`src/rtl/cpu_pkg.sv`:
```
// Shared CPU definitions: status flag bit positions and the reset image of P.
package cpu_pkg;

    localparam int FLAG_C = 0;
    localparam int FLAG_Z = 1;
    localparam int FLAG_I = 2;
    localparam int FLAG_D = 3;
    localparam int FLAG_B = 4;
    localparam int FLAG_U = 5;
    localparam int FLAG_V = 6;
    localparam int FLAG_N = 7;

    localparam logic [7:0] P_RESET_DEFAULT = 8'h24;

endpackage

```
`src/rtl/cpu_status_reg.sv`:
```
// 6502/2A03 status register P with stack-push image and poll-sampled IRQ inhibit.
// Define DECIMAL_FLAG_EN to make D a real register; otherwise D reads 0.
module cpu_status_reg
    import cpu_pkg::*;
#(
    parameter logic [7:0] P_RESET = P_RESET_DEFAULT
) (
    input  logic       clk,
    input  logic       rst,
    input  logic [7:0] res_in,
    input  logic       cout_in,
    input  logic       ovf_in,
    input  logic [7:0] data_in,
    input  logic       upd_nz,
    input  logic       upd_c,
    input  logic       upd_v,
    input  logic       bit_en,
    input  logic       set_c,
    input  logic       clr_c,
    input  logic       set_i,
    input  logic       clr_i,
    input  logic       set_d,
    input  logic       clr_d,
    input  logic       clr_v,
    input  logic       pull_en,
    input  logic       push_b,
    input  logic       poll_strobe,
    output logic [7:0] p_out,
    output logic [7:0] p_push,
    output logic       c_out,
    output logic       z_out,
    output logic       n_out,
    output logic       v_out,
    output logic       irq_inhibit
);

    logic n, v, d, i, z, c;
    logic res_zero;

    assign res_zero = (res_in == 8'h00);

    always_ff @(posedge clk or posedge rst) begin
        if (rst) begin
            n           <= P_RESET[FLAG_N];
            v           <= P_RESET[FLAG_V];
            i           <= P_RESET[FLAG_I];
            z           <= P_RESET[FLAG_Z];
            c           <= P_RESET[FLAG_C];
            irq_inhibit <= 1'b1;
        end else begin
            if (pull_en)     n <= data_in[FLAG_N];
            else if (bit_en) n <= data_in[7];
            else if (upd_nz) n <= res_in[7];

            if (pull_en)     v <= data_in[FLAG_V];
            else if (bit_en) v <= data_in[6];
            else if (clr_v)  v <= 1'b0;
            else if (upd_v)  v <= ovf_in;

            if (pull_en)     z <= data_in[FLAG_Z];
            else if (bit_en) z <= res_zero;
            else if (upd_nz) z <= res_zero;

            if (pull_en)     c <= data_in[FLAG_C];
            else if (set_c)  c <= 1'b1;
            else if (clr_c)  c <= 1'b0;
            else if (upd_c)  c <= cout_in;

            if (pull_en)     i <= data_in[FLAG_I];
            else if (set_i)  i <= 1'b1;
            else if (clr_i)  i <= 1'b0;

            // Sample the pre-edge I so CLI/SEI/PLP take effect one poll late.
            if (poll_strobe) irq_inhibit <= i;
        end
    end

`ifdef DECIMAL_FLAG_EN
    always_ff @(posedge clk or posedge rst) begin
        if (rst)          d <= P_RESET[FLAG_D];
        else if (pull_en) d <= data_in[FLAG_D];
        else if (set_d)   d <= 1'b1;
        else if (clr_d)   d <= 1'b0;
    end
    logic unused_bits;
    assign unused_bits = ^data_in[5:4];
`else
    assign d = 1'b0;
    logic unused_bits;
    assign unused_bits = ^{set_d, clr_d, data_in[5:3]};
`endif

    assign p_out  = {n, v, 1'b1, 1'b1, d, i, z, c};
    assign p_push = {n, v, 1'b1, push_b, d, i, z, c};
    assign c_out  = c;
    assign z_out  = z;
    assign n_out  = n;
    assign v_out  = v;

endmodule

```
`config.mk`:
```
export PLATFORM = ihp-sg13g2
export DESIGN_NAME = cpu_status_reg
export DESIGN_NICKNAME = d
export VERILOG_FILES = /design/src/rtl/cpu_pkg.sv /design/src/rtl/cpu_status_reg.sv
export SDC_FILE = /design/constraint.sdc
export NUM_CORES = 1
export LEC_CHECK = 0
export BUFFER_PORTS_ARGS = -buffer_cell sg13g2_buf_2
export CAP_MARGIN = 20
export CORE_AREA = 20 20 83 86
export DETAILED_ROUTE_END_ITERATION = 8
export DIE_AREA = 0 0 103 106
export PLACE_DENSITY_LB_ADDON = 0.08
export SLEW_MARGIN = 20
export SYNTH_ARGS = -nofsm -noshare
export SYNTH_HDL_FRONTEND = slang
export SYNTH_SLANG_ARGS = --single-unit
```
`constraint.sdc`:
```
create_clock -name clk -period 1.53 [get_ports clk]
set_input_delay 0.153 -clock clk [delete_from_list [all_inputs] [get_ports clk]]
set_output_delay 0.153 -clock clk [all_outputs]
set_load 0.05 [all_outputs]
```
==> impl_metrics.toml, run 1 <==
[run_status]
status = "finished clean"

[power]
clock_power_share_pct = 16.7
p_per_area_nw_per_um2 = 431
seq_power_share_pct = 52.1
leakagePower_nw = 173
p_comb_share_pct = 31.2
switching_share_pct = 30.2
p_int_uw = 307
p_sw_uw = 133
power_uw = 440
peakVddDrop_v = 0.000994

[finish]
final_common_cell = "buf_2"
drive_above_1_share_pct = 52.9
diodes = 0
area_growth_pct = 44.4
multi_input_area_um2 = 250
fill_cells = 283
regArea_um2 = 294
layout_common_cells = "buf_2, inv_1, dfrbpq_1"
fin_nets = 123

[die]
dieArea_um2 = 10900
ios = 55
die_h_um = 106
row_count = 16
start_util_pct = 18.7
core-area_um2 = 3770
dieWidth_um = 103
tap_cells = 0

[timing]
max_slew_margin_pct = 93.4
worst_pin_slew_ns = 0.165
finClkSkew_ns = 0.0000142
drv_fanout = 0
fin_tns_setup_ns = 0
hold_violations = 0
timing.hold.ws_ns = 0.156
fmax_mhz = 1480
setup_viol = 0
finalCritPeriodShare_pct = 44.1
finalCriticalPeriod_ns = 0.675
slew_viol_final = 0
rsz0062_at_grt = "no"

[clocking]
numCtsBuffers = 3
postCtsSetupBuffers = 0
holdBufCountCts = 0
h-tree-depth = 1
clk_path_buf_depth = 2
cts_sinks = 6
clk_pin_slew_ns = 0.04
clk_latency_ns = 0.14
cts_resized = 0
root_buffer = "buf_2"
cts_tree = "done"

[global_routing]
grtUsageTotal_pct = 2.76
antenna_found_initial = 0
grt_max_degree = 9
grt_pass1_wl_um = 2970
grt-ovfl-total = 0
grt_pass1_vias = 438

[placed_design]
post-dp-hpwl_um = 1960
portBuffers = 42
gp_congestion = 0.562

[route]
vias = 376
firstDrtPassIters = 2
ant_nets = 0
routed_wl_um = 2210
vias_per_cell = 4.32
drc = 0
drtIter0Drc = 9
avgRoutedWirePerCell_um = 25.4

[setup_path]
cp_top_family = "flip-flops"
cp_num_buf_inv = 1
worstPathArrival_ns = 0.52
worstPathMaxFanout = 4
end_kind = "primary output"
path_depth = 1
crit_path_cell_trace = "buf_2"
crit_slowest_cell = "dfrbpq_1"
ff2ff_path_depth = 3
crit_required_ns = 1.38
critPathMaxStageDelay_ns = 0.21
critPathLaunchType = "flop"
worstSetupPathType = "flop to primary output"

[synthesis]
yosys_warnings = 1
synth_area_um2 = 708
syn_inst = 55
ys_seq_area_share_pct = 41.5
ys_seq_elements = 6
avgSynthCellArea_um2 = 12.9
synth_cell_types = 16

[min_path]
hold_depth = 2
hp-class = "input port to flop"

[job]
cap_violations = 0
==> cell type report <==
| class | instances | area share [%] |
|---|---|---|
| repair buffers | 42 | 37.3 |
| flip-flops and latches | 6 | 28.8 |
| tie cells | 5 | 3.55 |
| inverters | 6 | 3.20 |
| clock buffers | 3 | 2.66 |
| multi-input cells | 25 | 24.5 |
==> registers in the layout (all words and copies together) (netlist names) <==
register / flops
c_out: 1
i: 1
irq_inhibit: 1
n_out: 1
v_out: 1
z_out: 1
==> synthesized netlist by cell type <==
master	number	area share, %
nor4_2	1	3.1
o21ai_1	3	3.8
nand2b_1	3	3.8
nor3_1	2	2.6
nor2b_1	1	1.3
nand3_1	1	1.3
a21oi_1	4	5.1
a22oi_1	2	3.1
nand2_1	2	2.1
buf_1	16	16
tiehi	1	1.0
dfrbpq_1	6	42
nor2_1	4	4.1
mux2_1	2	5.1
tielo	1	1.0
inv_1	6	4.6
==> kinds of logic (layout without fill, tap and decap cells) <==
| logic type | after synthesis | count (layout) | share of synthesized area [%] |
|---|---|---|---|
| buf+inv | 22 | 51 | 21.0 |
| simple gates | 14 | 14 | 18.2 |
| other cells | 2 | 5 | 2.05 |
| compound gates | 9 | 9 | 12.0 |
| flops | 6 | 6 | 41.5 |
| mux | 2 | 2 | 5.13 |
==> per-stage QoR <==
| step | std cells | util [%] | cell area [um^2] | worst slack [ns] |
|---|---|---|---|---|
| 4_1_cts | 87 | 27.1 | 1020 | 0.835 |
| 6_report | 87 | 27.1 | 1020 | 0.855 |
| 5_1_grt | 87 | 27.1 | 1020 | 0.808 |
| 3_3_place_gp | 84 | 26.3 | 994 | 0.811 |
| 3_5_place_dp | 84 | 26.3 | 994 | 0.809 |
| 2_1_floorplan | 58 | - | 729 | 0.810 |
==> per-layer routing <==
layer | wire length, um | vias to the layer above | global-route usage [%]
Metal3 | 1270 | 0 | 5.66
Metal1 | - | 224 | -
Metal2 | 941 | 152 | 5.29
Metal5 | 0 | - | 0
Metal4 | 0 | 0 | 0
==> final timing paths <==
path,slack (ns),start,end
max in group asynchronous,1.17,rst,c_out$_DFFE_PP0P_
max reg2reg,0.96,c_out$_DFFE_PP0P_,c_out$_DFFE_PP0P_
min reg2reg,0.31,i$_DFFE_PP1P_,irq_inhibit$_DFFE_PP1P_
min in group asynchronous,0.34,rst,v_out$_DFFE_PP0P_
min,0.16,poll_strobe,irq_inhibit$_DFFE_PP1P_
max,0.85,n_out$_DFFE_PP0P_,n_out
==> power by group through the flow <==
stage                     Clock, mW  Sequential [mW]  Combinational, mW
after global placement            0            0.232              0.138
final                        0.0733            0.229              0.137
after CTS                    0.0746            0.230              0.138
after global routing         0.0836            0.231              0.146
after floorplan                   0            0.244             0.0840
after detailed placement          0            0.232              0.138
Note: power is estimated with default switching activity, not from simulation.
==> inputs of run 2 (changes only) <==
--- a/config.mk
+++ b/config.mk
@@ -5,6 +5,7 @@
 export SDC_FILE = /design/constraint.sdc
 export NUM_CORES = 1
 export LEC_CHECK = 0
+export ABC_AREA = 1
 export BUFFER_PORTS_ARGS = -buffer_cell sg13g2_buf_2
 export CAP_MARGIN = 20
 export CORE_AREA = 20 20 83 86
==> constraint.sdc (replaced) <==
create_clock -name clk -period 0.8 [get_ports clk]
set_input_delay 0.08 -clock clk [delete_from_list [all_inputs] [get_ports clk]]
set_output_delay 0.08 -clock clk [all_outputs]
set_load 0.05 [all_outputs]
==> impl_metrics.toml, run 2 <==
[power]
p_per_area_nw_per_um2 = 791
seq_power_share_pct = 52.2
clock_power_share_pct = 16.5
p_int_uw = 585
leakagePower_nw = 172
switching_share_pct = 30.6
peakVddDrop_v = 0.00244
p_comb_share_pct = 31.2
power_uw = 843
p_sw_uw = 258

[global_routing]
grt_pass1_wl_um = 3200
antenna_found_initial = 0
busiest_layer = "Metal2"
grtUsageTotal_pct = 2.91
use_metal2_pct = 7.95
grt-ovfl-total = 0
use_metal4_pct = 0
grt_max_degree = 8
grt_pass1_vias = 456
use_metal3_pct = 4.25

[timing]
finClkSkew_ns = 0.0000185
fin_tns_setup_ns = 0
timing.hold.ws_ns = 0.0646
finalCriticalPeriod_ns = 0.609
worst_pin_slew_ns = 0.178
slew_viol_final = 0
rsz0062_at_grt = "no"
finalCritPeriodShare_pct = 76.1
hold_violations = 0
drv_fanout = 0
fmax_mhz = 1640
setup_viol = 0
max_slew_margin_pct = 92.9

[synthesis]
yosysMostFrequentCell = "buf_1"
yosys_most_used_dff = "dfrbpq_1"
synth.mux.area_fraction_pct = 0
syn_inst = 64
ys_seq_area_share_pct = 39.1
avgSynthCellArea_um2 = 11.7
synth_top_area_cell = "dfrbpq_1"
synth_cell_types = 19
synth_area_um2 = 751
ys_top_cells_by_area = "dfrbpq_1, buf_1, inv_1"
synth-simple-area-share_pct = 25.1
synth_xor_xnor_area_share_pct = 0
yosys_warnings = 1
synth_top_area_share_pct = 39.1
synth_compound_area_share_pct = 10.1
synth_common_cells = "buf_1, inv_1, dfrbpq_1"
synth_comb_area_leader = "simple AND/OR/NAND/NOR gates"
ys_seq_elements = 6

[route]
drc = 0
vias_per_cell = 4.16
drtIter0Drc = 9
ant_nets = 0
firstDrtPassIters = 2
routed_wl_um = 2280
vias = 399
avgRoutedWirePerCell_um = 23.7

[setup_path]
critPathLaunchType = "flop"
cp_top_family = "flip-flops"
end_kind = "primary output"
crit_slowest_cell = "dfrbpq_1"
worstSetupPathType = "flop to primary output"
critPathMaxStageDelay_ns = 0.22
worstPathArrival_ns = 0.53
cp_num_buf_inv = 1
crit_path_cell_trace = "buf_2"
crit_required_ns = 0.72
worstPathMaxFanout = 4

[clocking]
h-tree-depth = 1
clk_latency_ns = 0.14
root_buffer = "buf_2"
holdBufCountCts = 0
numCtsBuffers = 3
cts_tree = "done"
clk_path_buf_depth = 2
cts_resized = 0
cts_sinks = 6
postCtsSetupBuffers = 0
clk_pin_slew_ns = 0.04

[min_path]
hp-class = "input port to flop"

[finish]
diodes = 0
fin_util_pct = 28.2
fin_nets = 132
drive_above_1_share_pct = 52.1
area_growth_pct = 41.8
fill_cells = 275
final_common_cell = "buf_2"
layout_common_cells = "buf_2, inv_1, dfrbpq_1"

[die]
die_h_um = 106
dieArea_um2 = 10900
core-area_um2 = 3770
ios = 55
row_count = 16
start_util_pct = 19.9
tap_cells = 0
dieWidth_um = 103

[placed_design]
post-dp-hpwl_um = 2030
portBuffers = 42
gp_congestion = 0.530

[run_status]
status = "finished clean"

[job]
cap_violations = 0
-- run 2: changes by cell type after synthesis, moves of 2 or more --
cell,before,now
inv_1,6,10
a21oi_1,4,2
nand2b_1,3,1
nor2_2,0,2
mux2_1,2,0
nand3_1,1,5
-- run 2: kinds of logic (layout without fill, tap and decap cells) --
| group | after synthesis | count (layout) |
|---|---|---|
| simple gates | 21 | 21 |
| compound gates | 8 | 8 |
| other cells | 2 | 5 |
| buf+inv | 27 | 56 |
| flops | 6 | 6 |
-- run 2: final cells by class --
cell class,count,area [um^2],area share (%)
timing repair buffer,42,381,35.8
sequential,6,294,27.6
inverter,11,61.7,5.79
multi-input combinational,29,265,24.9
clock buffer,3,27.2,2.56
tie,5,36.3,3.41
-- run 2: routing by layer --
| metal | routed length (um) | share of wire (%) |
|---|---|---|
| Metal2 | 1300 | 57 |
| Metal3 | 973 | 43 |
| Metal4 | 0 | 0 |
| Metal5 | 0 | 0 |
-- run 2: through the flow --
step	cells	setup WS, ns	area (um^2)
after global routing	96	0.135	1070
final	96	0.191	1070
after CTS	96	0.175	1070
after floorplan	67	0.103	773
after detailed placement	93	0.159	1040
after global placement	93	0.169	1040
-- run 2: worst paths after layout --
check / slack, ns / cells after the start / from / end
worst max-delay path: 0.19 / 1 / n_out$_DFFE_PP0P_ / p_out[7]
worst min-delay path: 0.06 / 2 / data_in[2] / i$_DFFE_PP1P_
worst max register to register: 0.23 / 4 / v_out$_DFFE_PP0P_ / v_out$_DFFE_PP0P_
worst min register to register: 0.30 / 2 / irq_inhibit$_DFFE_PP1P_ / irq_inhibit$_DFFE_PP1P_
max in group asynchronous: 0.50 / 2 / rst / i$_DFFE_PP1P_
min in group asynchronous: 0.28 / 2 / rst / v_out$_DFFE_PP0P_
-- run 2: power groups by stage --
stage,registers (mW),logic [mW],clock network (mW)
global placement,0.444,0.265,0
detailed placement,0.445,0.266,0
finish,0.440,0.263,0.139
floorplan,0.468,0.161,0
CTS,0.441,0.266,0.147
global route,0.443,0.280,0.161
